[config.mk]
export PLATFORM = ihp-sg13g2
export DESIGN_NAME = bike_motion
export DESIGN_NICKNAME = d
export VERILOG_FILES = /design/src/rtl/tron_pkg.sv /design/src/rtl/bike_step.sv /design/src/rtl/bike_motion.sv
export SDC_FILE = /design/constraint.sdc
export NUM_CORES = 1
export LEC_CHECK = 0
export BUFFER_PORTS_ARGS = -buffer_cell sg13g2_buf_2
export CORE_AREA = 18 18 197 200
export CTS_CLUSTER_DIAMETER = 100
export DETAILED_ROUTE_END_ITERATION = 10
export DIE_AREA = 0 0 215 218
export PLACE_DENSITY = 0.69
export SLEW_MARGIN = 20
export SYNTH_ARGS = -nofsm -noshare
export SYNTH_HDL_FRONTEND = slang
export SYNTH_HIERARCHICAL = 1
export SYNTH_SLANG_ARGS = --single-unit
[constraint.sdc]
create_clock -name clock -period 1.7 [get_ports clock]
set_input_delay 0.34 -clock clock [delete_from_list [all_inputs] [get_ports clock]]
set_output_delay 0.34 -clock clock [all_outputs]
set_load 0.03 [all_outputs]
[src/rtl/tron_pkg.sv]
// Shared types for the light-cycle game logic.
// Directions, FSM states, head coordinates, grid defaults, winner codes.
package tron_pkg;

    localparam int COORD_W    = 10;
    localparam int GRID_W_DEF = 800;
    localparam int GRID_H_DEF = 600;

    typedef enum logic [1:0] {
        UP    = 2'b00,
        RIGHT = 2'b01,
        DOWN  = 2'b10,
        LEFT  = 2'b11
    } dir_t;

    typedef enum logic [2:0] {
        IDLE,
        WAIT,
        MOVE,
        Q1,
        Q2,
        Q3,
        RESOLVE,
        OVER
    } state_t;

    typedef struct packed {
        logic [COORD_W-1:0] x;
        logic [COORD_W-1:0] y;
    } pos_t;

    localparam logic [1:0] WIN_NONE = 2'b00;
    localparam logic [1:0] WIN_P1   = 2'b01;
    localparam logic [1:0] WIN_P2   = 2'b10;
    localparam logic [1:0] WIN_DRAW = 2'b11;

    // Opposite directions differ only in bit 1.
    function automatic logic is_reverse(
        input logic [1:0] req,
        input logic [1:0] cur
    );
        return (req ^ cur) == 2'b10;
    endfunction

endpackage

[src/rtl/bike_step.sv]
// Combinational one-pixel step of a bike head in a given direction.
// Ports: head/dir in; next (saturated at the edge) and border flag out.
module bike_step
    import tron_pkg::*;
#(
    parameter int GRID_W = GRID_W_DEF,
    parameter int GRID_H = GRID_H_DEF
) (
    input  pos_t head,
    input  dir_t dir,
    output pos_t next,
    output logic border
);

    localparam logic [COORD_W-1:0] X_MAX = COORD_W'(GRID_W - 1);
    localparam logic [COORD_W-1:0] Y_MAX = COORD_W'(GRID_H - 1);

    // Off-grid steps raise border and leave the coordinate parked on the edge.
    always_comb begin
        next   = head;
        border = 1'b0;
        unique case (1'b1)
            (dir == UP): begin
                if (head.y == '0) border = 1'b1;
                else              next.y = head.y - 1'b1;
            end
            (dir == DOWN): begin
                if (head.y == Y_MAX) border = 1'b1;
                else                 next.y = head.y + 1'b1;
            end
            (dir == LEFT): begin
                if (head.x == '0) border = 1'b1;
                else              next.x = head.x - 1'b1;
            end
            (dir == RIGHT): begin
                if (head.x == X_MAX) border = 1'b1;
                else                 next.x = head.x + 1'b1;
            end
        endcase
    end

endmodule

[src/rtl/bike_motion.sv]
// Light-cycle motion stage: steps both bikes, checks collisions, commits heads.
// Ports: clock/reset_n, tick/start, direction requests, occupancy lookup, heads/en_cond, game_over/winner.
module bike_motion
    import tron_pkg::*;
#(
    parameter int   GRID_W   = GRID_W_DEF,
    parameter int   GRID_H   = GRID_H_DEF,
    parameter int   STEP_DIV = 2,
    parameter int   P1_X     = 200,
    parameter int   P1_Y     = 300,
    parameter dir_t P1_DIR   = RIGHT,
    parameter int   P2_X     = 600,
    parameter int   P2_Y     = 300,
    parameter dir_t P2_DIR   = LEFT
) (
    input  logic               clock,
    input  logic               reset_n,
    input  logic               tick,
    input  logic               start,
    input  logic [1:0]         p1_dir,
    input  logic [1:0]         p2_dir,
    input  logic               p1_dir_valid,
    input  logic               p2_dir_valid,
    output logic               occ_req,
    output logic [COORD_W-1:0] occ_x,
    output logic [COORD_W-1:0] occ_y,
    input  logic               occ_hit,
    output logic [COORD_W-1:0] new_x1,
    output logic [COORD_W-1:0] new_y1,
    output logic [COORD_W-1:0] new_x2,
    output logic [COORD_W-1:0] new_y2,
    output logic               en_cond,
    output logic               game_over,
    output logic [1:0]         winner
);

    localparam pos_t START1 = {COORD_W'(P1_X), COORD_W'(P1_Y)};
    localparam pos_t START2 = {COORD_W'(P2_X), COORD_W'(P2_Y)};
    localparam logic [7:0] DIV_LAST = 8'(STEP_DIV - 1);

    state_t     state;
    logic [7:0] div;
    pos_t       head1, head2;
    pos_t       next1, next2;
    logic       border1, border2;
    logic       hit1, hit2;
    dir_t       pend1, pend2;
    dir_t       cmt1, cmt2;

    pos_t       s1_next, s2_next;
    logic       s1_border, s2_border;
    logic       restart;
    dir_t       cmt1_eff, cmt2_eff;
    logic       same, swap, crash1, crash2;

    assign new_x1 = head1.x;
    assign new_y1 = head1.y;
    assign new_x2 = head2.x;
    assign new_y2 = head2.y;

    assign restart = start && (state == IDLE || state == OVER);

    // Pending is what MOVE latches, so the step is computed from it directly.
    bike_step #(.GRID_W(GRID_W), .GRID_H(GRID_H)) u_step1 (
        .head   (head1),
        .dir    (pend1),
        .next   (s1_next),
        .border (s1_border)
    );

    bike_step #(.GRID_W(GRID_W), .GRID_H(GRID_H)) u_step2 (
        .head   (head2),
        .dir    (pend2),
        .next   (s2_next),
        .border (s2_border)
    );

    // During MOVE the pending direction is the one about to take effect, so a
    // request arriving then is screened against it rather than the stale one.
    assign cmt1_eff = (state == MOVE) ? pend1 : cmt1;
    assign cmt2_eff = (state == MOVE) ? pend2 : cmt2;

    always_ff @(posedge clock or negedge reset_n) begin
        if (!reset_n) begin
            pend1 <= P1_DIR;
            pend2 <= P2_DIR;
            cmt1  <= P1_DIR;
            cmt2  <= P2_DIR;
        end else if (restart) begin
            pend1 <= P1_DIR;
            pend2 <= P2_DIR;
            cmt1  <= P1_DIR;
            cmt2  <= P2_DIR;
        end else begin
            if (state == MOVE) begin
                cmt1 <= pend1;
                cmt2 <= pend2;
            end
            if (p1_dir_valid && !is_reverse(p1_dir, cmt1_eff))
                pend1 <= dir_t'(p1_dir);
            if (p2_dir_valid && !is_reverse(p2_dir, cmt2_eff))
                pend2 <= dir_t'(p2_dir);
        end
    end

    always_comb begin
        same   = (next1 == next2);
        swap   = (next1 == head2) && (next2 == head1);
        crash1 = border1 | hit1 | same | swap;
        crash2 = border2 | hit2 | same | swap;
    end

    always_ff @(posedge clock or negedge reset_n) begin
        if (!reset_n) begin
            state     <= IDLE;
            div       <= '0;
            head1     <= START1;
            head2     <= START2;
            next1     <= '0;
            next2     <= '0;
            border1   <= 1'b0;
            border2   <= 1'b0;
            hit1      <= 1'b0;
            hit2      <= 1'b0;
            occ_req   <= 1'b0;
            occ_x     <= '0;
            occ_y     <= '0;
            en_cond   <= 1'b0;
            game_over <= 1'b0;
            winner    <= WIN_NONE;
        end else begin
            en_cond <= 1'b0;
            occ_req <= 1'b0;
            unique case (state)
                IDLE, OVER: begin
                    if (start) begin
                        head1     <= START1;
                        head2     <= START2;
                        div       <= '0;
                        winner    <= WIN_NONE;
                        game_over <= 1'b0;
                        en_cond   <= 1'b1;
                        state     <= WAIT;
                    end
                end
                WAIT: begin
                    if (tick) begin
                        if (div == DIV_LAST) begin
                            div   <= '0;
                            state <= MOVE;
                        end else begin
                            div <= div + 8'd1;
                        end
                    end
                end
                MOVE: begin
                    next1   <= s1_next;
                    next2   <= s2_next;
                    border1 <= s1_border;
                    border2 <= s2_border;
                    occ_req <= 1'b1;
                    occ_x   <= s1_next.x;
                    occ_y   <= s1_next.y;
                    state   <= Q1;
                end
                Q1: begin
                    occ_req <= 1'b1;
                    occ_x   <= next2.x;
                    occ_y   <= next2.y;
                    state   <= Q2;
                end
                Q2: begin
                    hit1  <= occ_hit & ~border1;
                    state <= Q3;
                end
                Q3: begin
                    hit2  <= occ_hit & ~border2;
                    state <= RESOLVE;
                end
                RESOLVE: begin
                    if (!crash1 && !crash2) begin
                        head1   <= next1;
                        head2   <= next2;
                        en_cond <= 1'b1;
                        state   <= WAIT;
                    end else begin
                        winner    <= {crash1, crash2};
                        game_over <= 1'b1;
                        state     <= OVER;
                    end
                end
            endcase
        end
    end

endmodule

==> results.json, run 1 <==
{
  "required_ns": 1.95,
  "reg2regPathDepth": 9,
  "place.gp.congestion": 0.4787,
  "yosysSeqAreaShare_pct": 39.82,
  "dpl_cell_area_um2": 16530,
  "layout_worst_path_cycle_share_pct": 94.87,
  "placed_cells": 1177,
  "diodes": 0,
  "start_util_pct": 49.64,
  "nFillCells": 1758,
  "max_slew_margin_pct": 86.72,
  "hold_violations": 0,
  "netlist.area_leader.share_pct": 39.82,
  "routed_wl_mm": 35.10,
  "rsz0062_at_grt": "no",
  "die_h_um": 218,
  "die_area_um2": 46870,
  "maxCapViolCount": 0,
  "final_cells": 1230,
  "r2r-end": "new_x2[6]",
  "clk_pin_slew_worst_paths_ns": 0.02,
  "crit_arrival_ns": 1.86,
  "rr_startpoint": "next1[14]",
  "cts_root_buffer": "buf_8",
  "yosysTopAreaCell": "dfrbpq_1",
  "ctsHoldBuffers": 0,
  "synthToLayoutAreaGrowth_pct": 14.91,
  "stdcell_area_um2": 18100,
  "ant_nets": 0,
  "holdPathStages": 2,
  "violations": "max-fanout violations",
  "wl_metal4_mm": 1.648,
  "firstDrtPassIters": 4,
  "place_hpwl_mm": 27.58,
  "final_nets": 1243,
  "finalCriticalPeriod_ns": 1.613,
  "fmax_mhz": 620.0,
  "wl_per_cell_um": 28.53,
  "total_power_mw": 14.83,
  "syn_area_per_cell_um2": 15.35,
  "n_tap_cell": 0,
  "drcViolationCount": 0,
  "ys_types": 39,
  "ys_top_cells_by_area": "dfrbpq_1 40%, o21ai_1 4.9%, xor2_1 4.9%",
  "ioPinCount": 76,
  "drive_gt1_share_pct": 13.82,
  "cp_max_fo": 8,
  "clock_path_buffers": 3,
  "yosys_warnings": 5,
  "holdWs_ns": 0.1332,
  "synthFlopType": "dfrbpq_1",
  "via_count": 8256,
  "drt_iter0_markers": 718,
  "placementRows": 47,
  "skew_ns": 0.009559,
  "power.density_nw_per_um2": 819.8,
  "viasPerCell": 6.712,
  "drv_fanout": 1,
  "grt_max_degree": 17,
  "cp-start-kind": "flip-flop",
  "die_x_um": 215,
  "irDropWorstVdd_mv": 11.39,
  "crit_path_start": "next1[14]",
  "hp-class": "in -> reg",
  "slew_viol_final": 0,
  "worstMarginPinSlew_ns": 0.3329,
  "setup_viol": 0,
  "reg2reg_slack_ns": 0.09,
  "synth_seq_cells": 128,
  "wl_metal3_mm": 16.21,
  "top_layer": "Metal5",
  "syn_inst": 1026,
  "preCtsSetupSlack_ns": 0.09856,
  "grt_pass1_vias": 8237,
  "utilization_pct": 57.04,
  "grt_pass1_wl_mm": 54.07,
  "synthesis.nets": 1037,
  "cts_tree": "done",
  "cts.sinks": 128,
  "critical_path_class": "reg -> reg",
  "critPathCaptureType": "flip-flop",
  "syn_area_um2": 15750,
  "endpoint": "new_x2[6]",
  "finalSetupTns_ns": 0,
  "multi_input_area_um2": 8063,
  "power.leakage_nw": 954.0,
  "port_buffers": 75,
  "htreeDepth": 5,
  "ff_latch_area_um2": 6271,
  "outcome": "complete, but fails checks",
  "core_area_um2": 31720,
  "gr-total-overflow": 0,
  "cts_buffers": 49,
  "metal2Wirelength_mm": 17.23,
  "grt_usage_pct": 9.862,
  "antenna_found_initial": 0,
  "clock_latency_ns": 0.37,
  "setup_slack_ns": 0.08713
}
-- sequential cells by signal (all words and copies together) (netlist names), 3 cells and up --
name and flops:
next2 20, new_y1 10, state 3, new_x2 10, new_x1 10, div 8
occ_x 10, occ_y 10, next1 20, new_y2 10
-- area by class of cell --
class / count / share of cell area [%]
inverters: 71 / 2.176
multi-input cells: 757 / 44.56
repair buffers: 225 / 10.30
clock buffers: 49 / 8.312
flip-flops and latches: 128 / 34.65
-- where the power goes --
part	switching [mW]	internal [mW]	total [mW]
clock	1.10	2.78	3.88
sequential	0.629	5.30	5.93
combinational	3.07	1.95	5.02
-- layer usage --
metal,GRT usage (%),vias to the layer above
Metal3,16.34,254
Metal5,0,-
Metal1,-,4123
Metal2,23.45,3872
Metal4,0.2951,7
-- synthesized netlist by cell type (5+ instances only) --
| master | instances |
|---|---|
| inv_1 | 69 |
| mux2_1 | 32 |
| nor3_1 | 21 |
| a22oi_1 | 18 |
| nor4_2 | 9 |
| buf_4 | 5 |
| buf_1 | 31 |
| nor4_1 | 67 |
| a21o_1 | 47 |
| a221oi_1 | 10 |
| o21ai_1 | 85 |
| nand2_1 | 87 |
| or3_1 | 8 |
| or4_1 | 6 |
| nand3b_1 | 6 |
| buf_2 | 16 |
| nand2b_1 | 17 |
| a21oi_1 | 51 |
| nand4_1 | 27 |
| and2_1 | 34 |
| buf_8 | 10 |
| or2_1 | 9 |
| nor2_1 | 66 |
| nand3_1 | 44 |
| buf_16 | 8 |
| xor2_1 | 53 |
| xnor2_1 | 26 |
| dfrbpq_1 | 128 |
| nor2b_1 | 14 |
| and4_1 | 5 |
-- what timing repair did --
item	in CTS	in global routing
setup buffers	0	4
gates resized for setup	0	2
endpoints found under the setup margin	0	13
-- worst min path at each step --
stage               slack [ns]        to      start
floorplan                 0.26      hit2       hit2
global placement          0.27  occ_y[4]   occ_y[4]
detailed placement        0.27  occ_x[3]   occ_x[3]
CTS                       0.12  pend2[0]  p2_dir[0]
global route              0.13  pend2[0]  p2_dir[0]
finish                    0.13  pend2[0]  p2_dir[0]
-- logic make-up after synthesis --
family                 synth area share, %
XOR/XNOR                             7.282
AND/OR/NAND/NOR                      26.05
buffers and inverters                9.114
flip-flops                           39.82
multiplexers                         3.941
AO/OA/AOI/OAI                        13.79
-- critical path: stages, from the launching register on --
cell and delay [ns]:
dfrbpq_1 0.21, xnor2_1 0.14, nor4_1 0.26, nand4_1 0.19, nor3_2 0.11, buf_2 0.14, buf_2 0.11, buf_2 0.13
nor4_1 0.08, a21o_1 0.12
-- cell usage in the layout (no fill, tap or decap), types with 4 or more instances in the layout --
| master | n |
|---|---|
| buf_16 | 16 |
| dfrbpq_1 | 128 |
| xnor2_1 | 26 |
| nor3_1 | 21 |
| nor2_1 | 66 |
| nand4_1 | 27 |
| inv_1 | 69 |
| buf_8 | 36 |
| xor2_1 | 53 |
| nor3_2 | 4 |
| or2_1 | 9 |
| nand3_1 | 44 |
| nor2b_1 | 14 |
| o21ai_1 | 85 |
| nand2b_1 | 17 |
| buf_2 | 92 |
| nand3b_1 | 6 |
| a21oi_1 | 51 |
| mux2_1 | 32 |
| and2_1 | 34 |
| and4_1 | 5 |
| a221oi_1 | 10 |
| nand2_1 | 87 |
| buf_1 | 128 |
| nor4_1 | 65 |
| or4_1 | 6 |
| or3_1 | 8 |
| and3_1 | 4 |
| a21o_1 | 47 |
| nor4_2 | 11 |
| a22oi_1 | 18 |
Power figures use the tool's default switching activity.
==> inputs of run 2 (changes only) <==
BUFFER_PORTS_ARGS = -buffer_cell sg13g2_buf_1   (was -buffer_cell sg13g2_buf_2)
CELL_PAD_IN_SITES_DETAIL_PLACEMENT = 1   (was not set)
CELL_PAD_IN_SITES_GLOBAL_PLACEMENT = 1   (was not set)
CORE_AREA = 18 18 199 202   (was 18 18 197 200)
DIE_AREA = 0 0 217 220   (was 0 0 215 218)
PLACE_DENSITY = not set   (was 0.69)
PLACE_DENSITY_LB_ADDON = 0.1   (was not set)
==> results.json, run 2 (synthesis results as in run 1) <==
{
  "outcome": "complete, but fails checks",
  "violations": "max-fanout violations",
  "top_regs": "next1: 20 flops, next2: 20 flops",
  "cts.sinks": 128,
  "skew_ns": 0.005753,
  "slew_viol_final": 0,
  "total_power_mw": 14.90,
  "clk_pin_slew_worst_paths_ns": 0.02,
  "htreeDepth": 5,
  "finalCriticalPeriod_ns": 1.571,
  "placementRows": 48,
  "viasPerCell": 6.648,
  "grt_max_degree": 17,
  "synthToLayoutAreaGrowth_pct": 15.05,
  "core_area_um2": 32750,
  "die_h_um": 220,
  "grt_pass1_vias": 8523,
  "cp_max_fo": 8,
  "routed_wl_mm": 39.10,
  "finalSetupTns_ns": 0,
  "clock_latency_ns": 0.37,
  "clock_path_buffers": 3,
  "cp-start-kind": "flip-flop",
  "diodes": 0,
  "cp_slowest_stage_delay_ns": 0.27,
  "hp-class": "in -> reg",
  "cts_root_buffer": "buf_8",
  "placed_cells": 1188,
  "ctsHoldBuffers": 0,
  "fmax_mhz": 636.7,
  "mostFrequentLayoutCells": "209 x buf_1, 128 x dfrbpq_1, 87 x nand2_1, 85 x o21ai_1, 69 x inv_1",
  "n_tap_cell": 0,
  "antenna_found_initial": 0,
  "die_x_um": 217,
  "preCtsSetupSlack_ns": 0.06573,
  "stdcell_area_um2": 18120,
  "via_count": 8263,
  "drv_fanout": 1,
  "final_common_cell": "buf_1",
  "power.leakage_nw": 887.5,
  "rsz0062_at_grt": "no",
  "final_nets": 1256,
  "ant_nets": 0,
  "utilization_pct": 55.32,
  "dpl_cell_area_um2": 16530,
  "start_util_pct": 48.09,
  "grt_usage_pct": 10.98,
  "required_ns": 1.95,
  "holdWs_ns": 0.1471,
  "critical_path_class": "reg -> reg",
  "place_hpwl_mm": 30.69,
  "crit_arrival_ns": 1.82,
  "layout_worst_path_cycle_share_pct": 92.40,
  "irDropWorstVdd_mv": 8.842,
  "setup_slack_ns": 0.1293,
  "cts_tree": "done",
  "grt_pass1_wl_mm": 60.57,
  "final_cells": 1243,
  "maxCapViolCount": 0,
  "drt_iter0_markers": 542,
  "ioPinCount": 76,
  "port_buffers": 75,
  "firstDrtPassIters": 4,
  "critPathCaptureType": "flip-flop",
  "hold_violations": 0,
  "drive_gt1_share_pct": 8.206,
  "worstMarginPinSlew_ns": 0.4095,
  "place.gp.congestion": 0.4934,
  "path_cells": "xor2_1 -> nor4_1 -> nand3_1 -> nor3_2 -> buf_2 -> buf_8 -> buf_2 -> nor4_1 -> a21o_1",
  "gr-total-overflow": 0,
  "setup_viol": 0,
  "worst_path_max_delay_cell": "nor4_1",
  "power.density_nw_per_um2": 822.6,
  "wl_per_cell_um": 31.46,
  "cts_buffers": 49,
  "die_area_um2": 47740,
  "max_slew_margin_pct": 83.67,
  "drcViolationCount": 0
}
## run 2: area by class of cell
class / count / area (µm²)
inverters: 71 / 393.7
clock buffers: 49 / 1504
fillers: 2287 / 14630
flip-flops and latches: 128 / 6271
multi-input cells: 757 / 8056
repair buffers: 238 / 1892
## run 2: worst max-delay path, delay by kind of cell, from the launching register on
kind / cells / cell delay [ns]
AO/OA/AOI/OAI: 1 / 0.12
AND/OR/NAND/NOR: 4 / 0.61
flip-flops: 1 / 0.22
XOR/XNOR: 1 / 0.13
buffers and inverters: 3 / 0.37
## run 2: worst paths after layout
| kind | start | to | slack (ns) | depth (start not counted) |
|---|---|---|---|---|
| worst max register to register | new_y1[6] | new_y2[5] | 0.13 | 9 |
| worst min-delay path | p2_dir[0] | pend2[0] | 0.15 | 2 |
| worst max-delay path | new_y1[6] | new_y2[5] | 0.13 | 9 |
| worst min register to register | occ_x[3] | occ_x[3] | 0.28 | 2 |
| min in group asynchronous | reset_n | next1[2] | 0.51 | 1 |
| max in group asynchronous | reset_n | next1[14] | 0.80 | 3 |
## run 2: power by group
| group | switching, mW | internal, mW | total (mW) |
|---|---|---|---|
| Clock | 1.12 | 2.78 | 3.90 |
| Combinational | 3.16 | 1.90 | 5.06 |
| Sequential | 0.638 | 5.30 | 5.94 |
## run 2: timing repair
item / CTS / global route
resized for setup: 0 / 3
setup endpoints to repair: 0 / 43
setup buffers: 0 / 6
endpoints found under the hold margin: 0 / 0
## run 2: layer usage
layer | global-route usage (%) | wire, µm
Metal3 | 17.07 | 17360
Metal5 | 0 | 12
Metal2 | 27.97 | 20390
Metal4 | 0.1960 | 1342
==> inputs of run 3 (changes only) <==
PLACE_DENSITY = 0.9   (was not set)
PLACE_DENSITY_LB_ADDON = not set   (was 0.1)
==> results.json, run 3 (synthesis results as in run 1) <==
{
  "violations": "max-fanout violations, negative setup slack",
  "irDropWorstVdd_mv": 9.719,
  "clock_latency_ns": 0.38,
  "drive_gt1_share_pct": 11.63,
  "path_cells": "xnor2_1 -> nor4_1 -> nand4_1 -> nor3_2 -> buf_8 -> buf_1 -> nor4_2 -> a21o_1",
  "cts_tree": "done",
  "n_tap_cell": 0,
  "firstDrtPassIters": 4,
  "holdWs_ns": 0.1488,
  "placementRows": 48,
  "cp_slowest_stage_delay_ns": 0.30,
  "total_power_mw": 15.78,
  "power.leakage_nw": 877.2,
  "antenna_found_initial": 0,
  "power.density_nw_per_um2": 862.3,
  "die_h_um": 220,
  "critPathCaptureType": "flip-flop",
  "max_slew_margin_pct": 87.06,
  "finalSetupTns_ns": -1.011,
  "setup_viol": 33,
  "preCtsSetupSlack_ns": -0.01400,
  "grt_pass1_wl_mm": 72.63,
  "maxCapViolCount": 0,
  "fmax_mhz": 569.1,
  "start_util_pct": 48.09,
  "synthToLayoutAreaGrowth_pct": 16.23,
  "setup_slack_ns": -0.05725,
  "core_area_um2": 32750,
  "top_regs": "next1: 20 flops, next2: 20 flops",
  "cts.sinks": 128,
  "final_common_cell": "buf_1",
  "final_nets": 1251,
  "htreeDepth": 5,
  "grt_max_degree": 17,
  "final_cells": 1238,
  "drv_fanout": 1,
  "routed_wl_mm": 51.30,
  "ctsHoldBuffers": 0,
  "stdcell_area_um2": 18300,
  "dpl_cell_area_um2": 16360,
  "skew_ns": 0.01995,
  "hp-class": "in -> reg",
  "ioPinCount": 76,
  "cts_root_buffer": "buf_8",
  "clock_path_buffers": 3,
  "cp-start-kind": "flip-flop",
  "rsz0062_at_grt": "yes",
  "worst_path_max_delay_cell": "dfrbpq_1",
  "drcViolationCount": 0,
  "finalCriticalPeriod_ns": 1.757,
  "hold_violations": 0,
  "die_x_um": 217,
  "port_buffers": 75,
  "layout_worst_path_cycle_share_pct": 103.4,
  "crit_arrival_ns": 2.01,
  "cp_max_fo": 8,
  "die_area_um2": 47740,
  "viasPerCell": 7.755,
  "drt_iter0_markers": 939,
  "clk_pin_slew_worst_paths_ns": 0.03,
  "required_ns": 1.95,
  "grt_usage_pct": 13.50,
  "gr-total-overflow": 0,
  "placed_cells": 1175,
  "outcome": "complete, but fails checks",
  "critical_path_class": "reg -> reg",
  "diodes": 0,
  "grt_pass1_vias": 9119,
  "ant_nets": 0,
  "worstMarginPinSlew_ns": 0.3245,
  "via_count": 9601,
  "wl_per_cell_um": 41.44,
  "cts_buffers": 49,
  "place.gp.congestion": 0.5065,
  "utilization_pct": 55.90,
  "mostFrequentLayoutCells": "201 x buf_1, 108 x dfrbpq_1, 86 x nand2_1, 85 x o21ai_1, 69 x inv_1",
  "place_hpwl_mm": 32.04,
  "slew_viol_final": 0
}
[run 3: cell types whose count changed in the layout (fill, tap and decap cells not counted), moves of 2 or more]
cell,previous run,this run
buf_1,209,201
a21oi_1,51,48
a21oi_2,0,3
nor4_1,66,54
dfrbpq_2,0,20
buf_4,2,8
nor4_2,10,22
dfrbpq_1,128,108
buf_2,20,18
[run 3: layer usage]
| metal | wire length [µm] | global-route usage (%) |
|---|---|---|
| Metal4 | 6472 | 2.670 |
| Metal5 | 95 | 0 |
| Metal3 | 19550 | 17.73 |
| Metal2 | 25190 | 36.24 |
[run 3: path summary, 6_finish.rpt]
| path | startpoint | endpoint | slack (ns) | cells past startpoint |
|---|---|---|---|---|
| worst max-delay path | next2[8] | new_y1[6] | -0.06 | 8 |
| max in group asynchronous | reset_n | next2[3] | 0.81 | 4 |
| worst max register to register | next2[8] | new_y1[6] | -0.06 | 8 |
| min in group asynchronous | reset_n | pend1[0] | 0.34 | 1 |
| worst min register to register | occ_x[3] | occ_x[3] | 0.29 | 2 |
| worst min-delay path | p2_dir[0] | pend2[0] | 0.15 | 2 |
[run 3: worst max-delay path, delay by kind of cell, from the launching register on]
kind / cells / cell delay [ns]
AOI/OAI and AO/OA: 1 / 0.13
buffers and inverters: 2 / 0.34
and+or+nand+nor: 4 / 0.75
DFF: 1 / 0.30
xor gates and xnor gates: 1 / 0.11
[run 3: cell type report]
cell class	instances	area, µm²
fill	2210	14440
multi-input combinational	757	8219
sequential	128	6307
timing repair buffer	233	1880
clock buffer	49	1504
inverter	71	393.7
[run 3: repair_timing]
item                       4_1_cts  5_1_grt
gates resized for setup          8       52
setup buffers                    2       12
setup endpoints to repair       40       84
pin swaps                        5       18
hold endpoints to repair         0        0
[run 3: report_power, final]
group          switching [mW]  internal [mW]  total, mW
sequential              0.761           5.33       6.09
combinational            3.68           1.93       5.61
clock                    1.29           2.79       4.08
